[config.mk]
export PLATFORM = asap7
export DESIGN_NAME = pipeline_ctrl
export DESIGN_NICKNAME = d
export VERILOG_FILES = /design/src/rtl/arm_pipe_pkg.sv /design/src/rtl/sat_counter.sv /design/src/rtl/pipeline_ctrl.sv
export SDC_FILE = /design/constraint.sdc
export NUM_CORES = 1
export LEC_CHECK = 0
export ABC_CLOCK_PERIOD_IN_PS = 319
export BUFFER_PORTS_ARGS = -buffer_cell BUFx2_ASAP7_75t_R
export CAP_MARGIN = 20
export CELL_PAD_IN_SITES_DETAIL_PLACEMENT = 2
export CELL_PAD_IN_SITES_GLOBAL_PLACEMENT = 2
export CORE_MARGIN = 1.2
export CORE_UTILIZATION = 30
export CORNER = TC
export CTS_CLUSTER_DIAMETER = 50
export CTS_CLUSTER_SIZE = 20
export DETAILED_ROUTE_END_ITERATION = 8
export PLACE_DENSITY = 0.71
export SYNTH_ARGS = -nofsm -noshare
export SYNTH_HDL_FRONTEND = slang
export SYNTH_SLANG_ARGS = --single-unit
[constraint.sdc]
# times in ps, capacitances in fF
create_clock -name clk -period 319 [get_ports clk]
set_clock_uncertainty 10 [all_clocks]
set_input_delay 31.9 -clock clk [delete_from_list [all_inputs] [get_ports clk]]
set_output_delay 31.9 -clock clk [all_outputs]
set_load 1 [all_outputs]
[src/rtl/arm_pipe_pkg.sv]
// Shared types and constants for the ARM pipeline control slice.
// Holds the sequencer state encoding, wait-counter width and default watchdog limit.
package arm_pipe_pkg;

  typedef enum logic [0:0] {
    RUN      = 1'b0,
    MEM_WAIT = 1'b1
  } pipe_state_e;

  localparam int WAIT_W       = 8;
  localparam int MAX_WAIT_DEF = 64;

endpackage

[src/rtl/sat_counter.sv]
// Saturating up-counter with synchronous clear and active-low reset.
// Holds at all-ones once full.
module sat_counter #(
  parameter int W = 16
) (
  input  logic         clk,
  input  logic         rst_n,
  input  logic         i_inc,
  input  logic         i_clr,
  output logic [W-1:0] o_cnt
);

  logic [W-1:0] r_cnt;

  always_ff @(posedge clk) begin
    if (!rst_n) begin
      r_cnt <= '0;
    end else if (i_clr) begin
      r_cnt <= '0;
    end else if (i_inc && (r_cnt != '1)) begin
      r_cnt <= r_cnt + 1'b1;
    end
  end

  assign o_cnt = r_cnt;

endmodule

[src/rtl/pipeline_ctrl.sv]
// Stall/flush sequencer for the five-stage ARM pipeline with SRAM wait FSM.
// `PIPELINE_FORWARDING_EN restricts stalls to load-use hazards.
module pipeline_ctrl
  import arm_pipe_pkg::*;
#(
  parameter int MAX_WAIT = MAX_WAIT_DEF,
  parameter int CNT_W    = 16
) (
  input  logic             clk,
  input  logic             rst_n,
  input  logic             hazard,
  input  logic             exe_mem_read,
  input  logic             branch_taken,
  input  logic             mem_req,
  input  logic             sram_ready,
  output logic             sram_start,
  output logic             freeze_if,
  output logic             freeze_id,
  output logic             freeze_mem,
  output logic             flush_if_id,
  output logic             flush_id_exe,
  output logic             mem_timeout,
  output logic [CNT_W-1:0] stall_cnt
);

  localparam logic [WAIT_W-1:0] WAIT_LAST = WAIT_W'(MAX_WAIT - 1);

  pipe_state_e       r_state;
  pipe_state_e       w_state_nxt;
  logic [WAIT_W-1:0] r_wait;
  logic [WAIT_W-1:0] w_wait_nxt;
  logic              r_timeout;
  logic              w_timeout_set;
  logic              w_req;
  logic              w_hold;
  logic              w_freeze_all;
  logic              w_stall;

  always_comb begin
    w_state_nxt   = r_state;
    w_wait_nxt    = r_wait;
    w_timeout_set = 1'b0;
    unique case (r_state)
      RUN: begin
        if (mem_req) begin
          w_state_nxt = MEM_WAIT;
          w_wait_nxt  = '0;
        end
      end
      MEM_WAIT: begin
        if (sram_ready) begin
          w_state_nxt = RUN;
        end else if (r_wait == WAIT_LAST) begin
          w_state_nxt   = RUN;
          w_timeout_set = 1'b1;
        end else begin
          w_wait_nxt = r_wait + 1'b1;
        end
      end
      default: w_state_nxt = RUN;
    endcase
  end

  always_ff @(posedge clk) begin
    if (!rst_n) begin
      r_state   <= RUN;
      r_wait    <= '0;
      r_timeout <= 1'b0;
    end else begin
      r_state <= w_state_nxt;
      r_wait  <= w_wait_nxt;
      if (w_timeout_set) begin
        r_timeout <= 1'b1;
      end
    end
  end

  assign w_req  = rst_n && (r_state == RUN) && mem_req;
  assign w_hold = rst_n && (r_state == MEM_WAIT) && !sram_ready;
  assign w_freeze_all = w_req || w_hold;

`ifdef PIPELINE_FORWARDING_EN
  assign w_stall = hazard && exe_mem_read;
`else
  assign w_stall = hazard;
`endif

  // Branch outranks the hazard: the stalled instruction is being discarded.
  always_comb begin
    sram_start   = w_req;
    freeze_if    = 1'b0;
    freeze_id    = 1'b0;
    freeze_mem   = 1'b0;
    flush_if_id  = 1'b0;
    flush_id_exe = 1'b0;
    if (!rst_n) begin
      sram_start = 1'b0;
    end else if (w_freeze_all) begin
      freeze_if  = 1'b1;
      freeze_id  = 1'b1;
      freeze_mem = 1'b1;
    end else if (branch_taken) begin
      flush_if_id  = 1'b1;
      flush_id_exe = 1'b1;
    end else if (w_stall) begin
      freeze_if    = 1'b1;
      freeze_id    = 1'b1;
      flush_id_exe = 1'b1;
    end
  end

  assign mem_timeout = r_timeout;

  sat_counter #(
    .W (CNT_W)
  ) u_stall_cnt (
    .clk   (clk),
    .rst_n (rst_n),
    .i_inc (freeze_if),
    .i_clr (1'b0),
    .o_cnt (stall_cnt)
  );

endmodule
==> results.sh, run 1 <==
export IMPL_outcome="completed"
export IMPL_cp_start_kind="flop"
export IMPL_clock_power_share_pct=27.4
export IMPL_grt_overflow_total=0
export IMPL_track_usage_pct=5.207
export IMPL_max_slew_margin_pct=80.71
export IMPL_regToRegSetupSlack_ps=24
export IMPL_post_synthesis_cell_type_with_the_largest_combined_area="DFFHQNx1_ASAP7_75t_R"
export IMPL_avgSynthCellArea_um2=0.1221
export IMPL_hold_path_cell_count=2
export IMPL_clk_path_buf_depth=2
export IMPL_detailed_place_area_um2=25.18
export IMPL_cp_cell_sequence="BUFx3 -> AO221x1 -> AND2x2 -> BUFx2"
export IMPL_reg2reg_to="u_stall_cnt.o_cnt[11]"
export IMPL_final_cell_area_um2=25.60
export IMPL_drt_wl_total_um=477
export IMPL_synth_top_area_share_pct=35.69
export IMPL_ctsHtreeMaxLevel=1
export IMPL_initial_utilization_pct=31.33
export IMPL_cp_data_required_time_ps=277
export IMPL_syn2layout_area_growth_pct=20.52
export IMPL_dp_hpwl_um=382.1
export IMPL_cp_num_buf_inv=2
export IMPL_mostFrequentLayoutCell="BUFx2_ASAP7_75t_R"
export IMPL_min_path_type="in -> reg"
export IMPL_comb_power_share_pct=13.3
export IMPL_synth_seq_area_share_pct=35.69
export IMPL_die_width_um=10.81
export IMPL_net_switching_power_uw=44.09
export IMPL_nets=216
export IMPL_timing_worst_slew_pin_value_ps=61.71
export IMPL_placement_io_buffers=28
export IMPL_count_of_warnings_emitted_by_yosys=1
export IMPL_timing_setup_tns_ps=0
export IMPL_register_bit_count_reported_by_yosys=26
export IMPL_worst_ir_drop_vdd_v=0.001496
export IMPL_power_report_internal_total_uw=122.6
export IMPL_synthesized_instance_count=174
export IMPL_critPathMaxStageDelay_ps=86
export IMPL_core_area_um2=67.80
export IMPL_drt_iter0_drc=45
export IMPL_routed_wire_length_per_instance_um=1.780
export IMPL_hold_violations=0
export IMPL_power_per_cell_area_mw_per_mm2=6510
export IMPL_drive_gt1_share_pct=34.62
export IMPL_timing_worst_setup_path_type="reg -> out"
export IMPL_die_y_um=10.81
export IMPL_timing_fmax_mhz=3310
export IMPL_finalWorstPathRequiredPeriod_ps=302.1
export IMPL_most_common_layout_cells="32 x BUFx2_ASAP7_75t_R, 27 x INVx1_ASAP7_75t_R, 25 x DFFHQNx1_ASAP7_75t_R"
export IMPL_synth_cell_type_count=28
export IMPL_path_clk_slew_ps=48
export IMPL_tritoncts="built"
export IMPL_wire_length_of_the_first_global_routing_pass_um=784
export IMPL_rsz0062_at_grt="no"
export IMPL_ctsRootBufferMaster="BUFx2_ASAP7_75t_R"
export IMPL_hold_worst_slack_ps=0.8305
export IMPL_io_pin_count=30
export IMPL_min_delay_worst_endpoint="u_stall_cnt.o_cnt[4]"
export IMPL_drtPass1Iterations=2
export IMPL_post_synth_main_area_contributors="DFFHQNx1_ASAP7_75t_R 36%, OR4x1_ASAP7_75t_R 6.7%, AND3x1_ASAP7_75t_R 5.8%, INVx1_ASAP7_75t_R 5.6%, AO21x1_ASAP7_75t_R 4.5%"
export IMPL_hold_path_startpoint="rst_n"
export IMPL_final_report_max_slew_violation_count=0
export IMPL_mappedNetlistNets=181
export IMPL_worstPathMaxFanout=7
export IMPL_postCtsSetupBuffers=0
export IMPL_setup_worst_path_end_class="primary output"
export IMPL_mappedNetlistArea_um2=21.24
export IMPL_cts_made_buffers=3
export IMPL_design_die_area_um2=116.9
export IMPL_place_gp_congestion=0.5257
export IMPL_seq_power_share_pct=59.3
export IMPL_largest_net_degree_at_the_start_of_global_routing=19
export IMPL_drc_violations_left=0
export IMPL_routed_via_density=6.164
export IMPL_p_sw_share_pct=26.45
export IMPL_timing_reg2reg_worst_path_depth=5
export IMPL_antennaDiodeCount=0
export IMPL_cpLargestDelayFamily="flip-flops"
export IMPL_first_global_vias=1733
export IMPL_power_static_leakage_nw=22.93
export IMPL_crit_arrival_ps=260
export IMPL_timing_rr_start="u_stall_cnt.o_cnt[3]"
export IMPL_final_antenna_net_count=0
export IMPL_cts_num_sinks=26
export IMPL_maximum_capacitance_violations=0
export IMPL_timing_final_crit_share_pct=94.71
export IMPL_cpMaxStageDelayCell="DFFHQNx2_ASAP7_75t_R"
export IMPL_worst_skew_pair_late_latency_ps=52
export IMPL_setup_violations_final=0
export IMPL_placement_rows=30
export IMPL_num_vias=1652
[metrics by stage]
| step | total power, mW | std cells | utilization, % | setup WS [ps] |
|---|---|---|---|---|
| 2_1_floorplan | 0.1195 | 174 | - | 48.15 |
| 3_3_place_gp | 0.1250 | 263 | 37.14 | 35.17 |
| 3_5_place_dp | 0.1256 | 263 | 37.14 | 34.24 |
| 4_1_cts | 0.1687 | 268 | 37.74 | 0.7858 |
| 5_1_grt | 0.1729 | 268 | 37.76 | 2.397 |
| 6_report | 0.1667 | 268 | 37.76 | 16.87 |
[final cells by class]
type,count,area [um2]
Clock buffer,4,0.3353
Timing Repair Buffer,36,2.726
Multi-Input combinational cell,115,12.01
Tap cell,60,1.750
Fill cell,437,42.19
Inverter,27,1.181
Sequential cell,26,7.596
[timing repair]
| item | in CTS | in global routing |
|---|---|---|
| endpoints found under the setup margin | 0 | 2 |
| hold endpoints to repair | 2 | 0 |
| hold buffers | 1 | 0 |
| resized for setup | 0 | 1 |
[cells in the mapped netlist]
library cell / number
AOI21x1_ASAP7_75t_R: 5
OR4x1_ASAP7_75t_R: 14
AO31x2_ASAP7_75t_R: 1
AND2x2_ASAP7_75t_R: 10
AOI221x1_ASAP7_75t_R: 1
NOR3x1_ASAP7_75t_R: 2
NOR2x1_ASAP7_75t_R: 7
BUFx3_ASAP7_75t_R: 2
AO21x1_ASAP7_75t_R: 11
OR5x1_ASAP7_75t_R: 1
OA31x2_ASAP7_75t_R: 1
AO221x1_ASAP7_75t_R: 1
BUFx2_ASAP7_75t_R: 4
NAND2x1_ASAP7_75t_R: 6
XNOR2x2_ASAP7_75t_R: 3
AND4x1_ASAP7_75t_R: 5
AOI211x1_ASAP7_75t_R: 1
AND3x1_ASAP7_75t_R: 14
AND5x1_ASAP7_75t_R: 3
OA21x2_ASAP7_75t_R: 5
OR2x2_ASAP7_75t_R: 6
DFFHQNx1_ASAP7_75t_R: 26
INVx1_ASAP7_75t_R: 27
NAND3x1_ASAP7_75t_R: 2
OAI21x1_ASAP7_75t_R: 4
NOR2x2_ASAP7_75t_R: 1
OA211x2_ASAP7_75t_R: 4
OR3x1_ASAP7_75t_R: 7
[power groups by stage]
stage / registers (mW) / clock network, mW / logic (mW)
floorplan: 0.103 / 0 / 0.0168
global placement: 0.103 / 0 / 0.0218
detailed placement: 0.103 / 0 / 0.0223
CTS: 0.0987 / 0.0474 / 0.0226
global route: 0.0990 / 0.0503 / 0.0236
finish: 0.0988 / 0.0457 / 0.0222
[kinds of logic after synthesis]
logic type,Yosys count,synth area share [%]
compound gates,34,18.67
buf+inv,33,7.756
flops,26,35.69
xor+xnor,3,2.265
simple gates,78,35.62
[registers in the layout (all words and copies together) (netlist names)]
name,cells
mem_timeout,1
r_wait,8
u_stall_cnt.o_cnt,16
r_state,1
[routing by layer]
metal  vias up  global-route usage, %  wire [um]
M4          20                  1.488         26
M2         904                  10.38        186
M5           0                  1.213         13
M6           0                      0          0
M3          52                  11.84        251
M1         676                      -          -
M7           -                      0          0
[how the worst max path moves through the flow]
stage / from / to / slack (ps) / depth (start not counted)
floorplan: u_stall_cnt.o_cnt[7] / u_stall_cnt.o_cnt[8] / 48 / 5
global placement: u_stall_cnt.o_cnt[3] / u_stall_cnt.o_cnt[8] / 35 / 5
detailed placement: u_stall_cnt.o_cnt[3] / u_stall_cnt.o_cnt[8] / 34 / 5
CTS: r_state / freeze_id / 0.8 / 4
global route: r_state / freeze_if / 2 / 4
finish: r_state / freeze_if / 17 / 4
(Power assumes the default switching activity.)
==> run 2, diff against run 1 <==
--- a/config.mk
+++ b/config.mk
@@ -17,6 +17,7 @@
 export CTS_CLUSTER_SIZE = 20
 export DETAILED_ROUTE_END_ITERATION = 8
 export PLACE_DENSITY = 0.71
+export SETUP_SLACK_MARGIN = 20.0
 export SYNTH_ARGS = -nofsm -noshare
 export SYNTH_HDL_FRONTEND = slang
 export SYNTH_SLANG_ARGS = --single-unit
==> run 2 against run 1 <==
Effect of this change: the flow now finishes with violations (negative hold slack); global-route usage about the same; clock power increased by 2%; sequential power decreased by 0.4%.
==> results.sh, run 2 (synthesized netlist as in run 1, its figures left out) <==
export IMPL_grt_overflow_total=0
export IMPL_hold_worst_slack_ps=-0.01323
export IMPL_drive_gt1_share_pct=37.50
export IMPL_cts_made_buffers=3
export IMPL_tritoncts="built"
export IMPL_regArea_um2=7.596
export IMPL_timing_reg2reg_worst_path_depth=5
export IMPL_nets=224
export IMPL_ctsRootBufferMaster="BUFx2_ASAP7_75t_R"
export IMPL_outcome="finished, violations left"
export IMPL_routed_wire_length_per_instance_um=1.772
export IMPL_placement_rows=30
export IMPL_timing_fmax_mhz=3454
export IMPL_design_die_area_um2=116.9
export IMPL_cp_start_kind="flop"
export IMPL_setup_worst_path_end_class="flop"
export IMPL_clk_path_buf_depth=2
export IMPL_routed_via_density=6.094
export IMPL_rsz0062_at_grt="no"
export IMPL_max_slew_margin_pct=81.12
export IMPL_drc_violations_left=0
export IMPL_drtPass1Iterations=3
export IMPL_multi_input_area_um2=12.03
export IMPL_timing_final_crit_share_pct=90.76
export IMPL_hold_violations=1
export IMPL_detailed_place_area_um2=25.18
export IMPL_maximum_capacitance_violations=0
export IMPL_hold_path_startpoint="rst_n"
export IMPL_cpLargestDelayFamily="simple AND/OR/NAND/NOR gates"
export IMPL_wire_length_of_the_first_global_routing_pass_um=787
export IMPL_drt_wl_total_um=489
export IMPL_setup_violations_final=0
export IMPL_reg2reg_to="u_stall_cnt.o_cnt[11]"
export IMPL_power_static_leakage_nw=24.29
export IMPL_power_per_cell_area_mw_per_mm2=6484
export IMPL_antennaDiodeCount=0
export IMPL_timing_setup_tns_ps=0
export IMPL_track_usage_pct=5.238
export IMPL_first_global_vias=1755
export IMPL_placement_io_buffers=28
export IMPL_initial_utilization_pct=31.33
export IMPL_timing_worst_setup_path_type="reg -> reg"
export IMPL_core_area_um2=67.80
export IMPL_worst_ir_drop_vdd_v=0.001722
export IMPL_final_cell_area_um2=26.38
export IMPL_die_y_um=10.81
export IMPL_drt_iter0_drc=32
export IMPL_critPathMaxStageDelay_ps=71
export IMPL_final_core_util_pct=38.90
export IMPL_final_report_max_slew_violation_count=0
export IMPL_worst_path_most_repeated_cell="OR4x1_ASAP7_75t_R"
export IMPL_cpMaxStageDelayCell="DFFHQNx1_ASAP7_75t_R"
export IMPL_worstPathMaxFanout=4
export IMPL_cts_num_sinks=26
export IMPL_failed_checks="negative hold slack"
export IMPL_num_vias=1682
export IMPL_finalWorstPathRequiredPeriod_ps=289.5
export IMPL_place_gp_congestion=0.5257
export IMPL_path_clk_slew_ps=50
export IMPL_fill_cell_count=439
export IMPL_timing_worst_slew_pin_value_ps=60.41
export IMPL_min_delay_worst_endpoint="u_stall_cnt.o_cnt[4]"
export IMPL_most_common_layout_cells="32 x BUFx2_ASAP7_75t_R, 27 x INVx1_ASAP7_75t_R, 25 x DFFHQNx1_ASAP7_75t_R"
export IMPL_dp_hpwl_um=382.1
export IMPL_max_ffs_per_register=16
export IMPL_worst_skew_pair_late_latency_ps=53
export IMPL_largest_net_degree_at_the_start_of_global_routing=19
export IMPL_syn2layout_area_growth_pct=24.16
export IMPL_io_pin_count=30
export IMPL_cp_cell_sequence="OR4x1 -> OR4x1 -> OR3x1 -> OR4x1 -> AOI221x1"
export IMPL_regToRegSetupSlack_ps=29
export IMPL_ctsHtreeMaxLevel=1
export IMPL_die_width_um=10.81
export IMPL_mostFrequentLayoutCell="BUFx2_ASAP7_75t_R"
export IMPL_hold_path_cell_count=2
export IMPL_cp_data_required_time_ps=345
export IMPL_timing_rr_start="u_stall_cnt.o_cnt[0]"
export IMPL_min_path_type="in -> reg"
export IMPL_final_antenna_net_count=0
export IMPL_crit_arrival_ps=315
export IMPL_cp_num_buf_inv=0
run 2: cell count changes in the layout (fill, tap and decap cells not counted):
cell,previous run,this run
AO221x1_ASAP7_75t_R,1,0
AO221x2_ASAP7_75t_R,0,1
BUFx3_ASAP7_75t_R,7,14
BUFx6f_ASAP7_75t_R,0,1
run 2: metrics by stage:
stage / instances / total power [mW] / worst slack [ps] / hold slack, ps
floorplan: 174 / 0.1195 / 48.15 / 35.29
global placement: 263 / 0.1250 / 35.17 / 44.17
detailed placement: 263 / 0.1256 / 34.24 / 45.14
CTS: 269 / 0.1692 / 23.95 / 1.636
global route: 276 / 0.1768 / 18.25 / -0.1365
finish: 276 / 0.1710 / 29.46 / -0.01323
run 2: where the power goes:
part	switching, mW	internal [mW]
Sequential	0.00131	0.0971
Clock	0.0310	0.0155
Combinational	0.0133	0.0128
Total	0.0456	0.125
run 2: worst register-to-register path, stage by stage (launching register included):
cell                  delay, ps
DFFHQNx1_ASAP7_75t_R         71
OR4x1_ASAP7_75t_R            50
OR4x1_ASAP7_75t_R            41
OR3x1_ASAP7_75t_R            41
OR4x1_ASAP7_75t_R            43
AOI221x1_ASAP7_75t_R         17
run 2: metal layers:
layer | wire length, um | vias up | global-route usage (%)
M1 | - | 692 | -
M2 | 192 | 918 | 10.19
M3 | 258 | 52 | 12.14
M4 | 24 | 20 | 1.488
M5 | 13 | 0 | 1.213
M6 | 0 | 0 | 0
M7 | 0 | - | 0
run 2: area by class of cell:
| type | instances | area share, % |
|---|---|---|
| inverter | 27 | 4.478 |
| timing repair buffer | 44 | 13.21 |
| clock buffer | 4 | 1.271 |
| multi-input combinational | 115 | 45.61 |
| tap | 60 | 6.634 |
| sequential | 26 | 28.80 |
run 2: worst max-delay path by stage:
stage	from	end	slack, ps	cells past startpoint
finish	u_stall_cnt.o_cnt[0]	u_stall_cnt.o_cnt[11]	29	5
global route	u_stall_cnt.o_cnt[0]	u_stall_cnt.o_cnt[11]	18	5
CTS	r_state	freeze_id	24	4
detailed placement	u_stall_cnt.o_cnt[3]	u_stall_cnt.o_cnt[8]	34	5
global placement	u_stall_cnt.o_cnt[3]	u_stall_cnt.o_cnt[8]	35	5
floorplan	u_stall_cnt.o_cnt[7]	u_stall_cnt.o_cnt[8]	48	5
run 2: timing repair:
action | CTS | global route
hold buffers | 1 | 0
gates resized for setup | 1 | 2
pin swaps | 0 | 2
setup endpoints to repair | 2 | 3
hold endpoints to repair | 2 | 0
setup buffers | 1 | 7
==> run 3, diff against run 2 <==
--- a/config.mk
+++ b/config.mk
@@ -5,7 +5,7 @@
 export SDC_FILE = /design/constraint.sdc
 export NUM_CORES = 1
 export LEC_CHECK = 0
-export ABC_CLOCK_PERIOD_IN_PS = 319
+export ABC_CLOCK_PERIOD_IN_PS = 310
 export BUFFER_PORTS_ARGS = -buffer_cell BUFx2_ASAP7_75t_R
 export CAP_MARGIN = 20
 export CELL_PAD_IN_SITES_DETAIL_PLACEMENT = 2
@@ -16,7 +16,7 @@
 export CTS_CLUSTER_DIAMETER = 50
 export CTS_CLUSTER_SIZE = 20
 export DETAILED_ROUTE_END_ITERATION = 8
-export PLACE_DENSITY = 0.71
+export PLACE_DENSITY_LB_ADDON = 0.3
 export SETUP_SLACK_MARGIN = 20.0
 export SYNTH_ARGS = -nofsm -noshare
 export SYNTH_HDL_FRONTEND = slang
==> constraint.sdc (replaced) <==
# times in ps, capacitances in fF
create_clock -name clk -period 310 [get_ports clk]
set_clock_uncertainty 10 [all_clocks]
set_input_delay 31 -clock clk [delete_from_list [all_inputs] [get_ports clk]]
set_output_delay 31 -clock clk [all_outputs]
set_load 1 [all_outputs]
==> run 3 against run 2 <==
Effect of this change: the flow now finishes without violations; combinational power grew 3%; hold slack gained 12 ps; first-iteration DRC count shrank 13%; clock power shrank 12%; sequential cell count is the same; sequential share of layout area shrank 0.24 points; critical path depth is the same; total power shrank 1.4%; critical endpoint unchanged.
==> results.sh, run 3 (synthesized netlist as in run 1, its figures left out) <==
export IMPL_outcome="completed"
export IMPL_final_antenna_net_count=0
export IMPL_antennaDiodeCount=0
export IMPL_clk_path_buf_depth=2
export IMPL_ctsHtreeMaxLevel=1
export IMPL_grt_overflow_total=0
export IMPL_timing_final_crit_share_pct=91.65
export IMPL_first_global_vias=1784
export IMPL_drt_iter0_drc=28
export IMPL_regToRegSetupSlack_ps=26
export IMPL_ctsRootBufferMaster="BUFx2_ASAP7_75t_R"
export IMPL_timing_setup_tns_ps=0
export IMPL_timing_reg2reg_worst_path_depth=5
export IMPL_drive_gt1_share_pct=37.61
export IMPL_crit_arrival_ps=310
export IMPL_core_area_um2=67.80
export IMPL_hold_violations=0
export IMPL_routed_wl_m4_um=25
export IMPL_timing_rr_start="u_stall_cnt.o_cnt[1]"
export IMPL_m3_length_um=239
export IMPL_fill_cell_count=426
export IMPL_final_cell_area_um2=26.55
export IMPL_io_pin_count=30
export IMPL_cts_num_sinks=26
export IMPL_drc_violations_left=0
export IMPL_path_clk_slew_ps=46
export IMPL_gr_usage_m4_pct=1.347
export IMPL_placement_rows=30
export IMPL_worst_skew_pair_late_latency_ps=52
export IMPL_drtPass1Iterations=4
export IMPL_detailed_place_area_um2=25.53
export IMPL_die_y_um=10.81
export IMPL_grt_use_m3_pct=11.30
export IMPL_place_gp_congestion=0.5183
export IMPL_die_width_um=10.81
export IMPL_num_vias=1690
export IMPL_dp_hpwl_um=371.6
export IMPL_rsz0062_at_grt="yes"
export IMPL_timing_worst_setup_path_type="reg -> reg"
export IMPL_min_path_type="in -> reg"
export IMPL_max_slew_margin_pct=83.36
export IMPL_global_route_peak_usage_layer="M3"
export IMPL_finalWorstPathRequiredPeriod_ps=284.1
export IMPL_timing_fmax_mhz=3520
export IMPL_final_report_max_slew_violation_count=0
export IMPL_worst_path_most_repeated_cell="OR4x1_ASAP7_75t_R"
export IMPL_cpMaxStageDelayCell="DFFHQNx1_ASAP7_75t_R"
export IMPL_grt_util_m2_pct=10.94
export IMPL_track_usage_pct=5.224
export IMPL_nets=227
export IMPL_tritoncts="built"
export IMPL_initial_utilization_pct=31.33
export IMPL_power_static_leakage_nw=24.73
export IMPL_reg2reg_to="u_stall_cnt.o_cnt[11]"
export IMPL_design_die_area_um2=116.9
export IMPL_m2_length_um=195
export IMPL_power_per_cell_area_mw_per_mm2=6353
export IMPL_routed_via_density=6.079
export IMPL_largest_net_degree_at_the_start_of_global_routing=19
export IMPL_cts_made_buffers=3
export IMPL_setup_violations_final=0
export IMPL_cp_data_required_time_ps=336
export IMPL_wire_length_of_the_first_global_routing_pass_um=795
export IMPL_most_common_layout_cells="32 x BUFx2_ASAP7_75t_R, 27 x INVx1_ASAP7_75t_R, 26 x DFFHQNx1_ASAP7_75t_R"
export IMPL_worst_ir_drop_vdd_v=0.001456
export IMPL_maximum_capacitance_violations=0
export IMPL_final_cells=278
export IMPL_setup_worst_path_end="u_stall_cnt.o_cnt[11]"
export IMPL_drt_wl_total_um=478
export IMPL_routed_wire_length_per_instance_um=1.719
export IMPL_syn2layout_area_growth_pct=24.98
export IMPL_dp_cells=267
export IMPL_cp_start_kind="flop"
export IMPL_critPathMaxStageDelay_ps=68
export IMPL_max_ffs_per_register=16
export IMPL_worstPathMaxFanout=4
export IMPL_cp_cell_sequence="OR4x1 -> OR4x1 -> OR3x1 -> OR4x1 -> AOI221x1"
export IMPL_mostFrequentLayoutCell="BUFx2_ASAP7_75t_R"
export IMPL_critPathLaunch="u_stall_cnt.o_cnt[1]"
export IMPL_setup_worst_path_end_class="flop"
export IMPL_timing_worst_slew_pin_value_ps=53.24
export IMPL_placement_io_buffers=28
[run 3: worst min-delay path by stage]
stage / startpoint / end / slack, ps / depth (start not counted)
after global placement: u_stall_cnt.o_cnt[15] / u_stall_cnt.o_cnt[15] / 45 / 1
final: sram_ready / r_wait[2] / 12 / 4
after global routing: rst_n / u_stall_cnt.o_cnt[2] / 11 / 3
after detailed placement: u_stall_cnt.o_cnt[15] / u_stall_cnt.o_cnt[15] / 45 / 1
after floorplan: sram_ready / r_wait[4] / 34 / 2
after CTS: rst_n / u_stall_cnt.o_cnt[2] / 12 / 3
[run 3: layout make-up]
cell class / instances / area, um2 / share of cell area, %
Multi-Input combinational cell: 115 / 12.07 / 45.47
Sequential cell: 26 / 7.582 / 28.56
Clock buffer: 3 / 0.2187 / 0.8237
Timing Repair Buffer: 47 / 3.747 / 14.11
Inverter: 27 / 1.181 / 4.448
Tap cell: 60 / 1.750 / 6.590
[run 3: repair_timing]
item	4_1_cts	5_1_grt
endpoints found under the hold margin	7	0
setup buffers	2	4
setup endpoints to repair	2	6
hold buffers	2	0
resized for setup	0	3
pin swaps	1	2
[run 3: power by group]
| group | total, mW | leakage, nW | internal, mW | switching (mW) |
|---|---|---|---|---|
| Clock | 0.0408 | 0.205 | 0.0102 | 0.0306 |
| Combinational | 0.0269 | 18.8 | 0.0129 | 0.0139 |
| Sequential | 0.101 | 5.70 | 0.0999 | 0.00111 |
[run 3: worst max-delay path: cells and delay by family (launching register included)]
kind	cells	cell delay, ps
AND/OR/NAND/NOR	4	173
flip-flops	1	68
AO/OA/AOI/OAI	1	16
[run 3: stage by stage]
step           utilization [%]  hold slack (ps)  total power, mW  setup slack, ps
3_3_place_gp             37.66            44.51           0.1294            30.53
5_1_grt                  39.16            11.50           0.1736            14.58
6_report                 39.16            12.16           0.1687            25.89
2_1_floorplan                -            34.39           0.1229            39.15
4_1_cts                  38.45            12.05           0.1676            21.77
3_5_place_dp             37.66            45.33           0.1297            30.86
[run 3: routing by layer]
layer | vias to the layer above | share of wire (%)
M7 | - | 0
M6 | 0 | 0
M5 | 0 | 3.6
M4 | 24 | 5.2
M3 | 49 | 50
M2 | 920 | 41
M1 | 697 | -
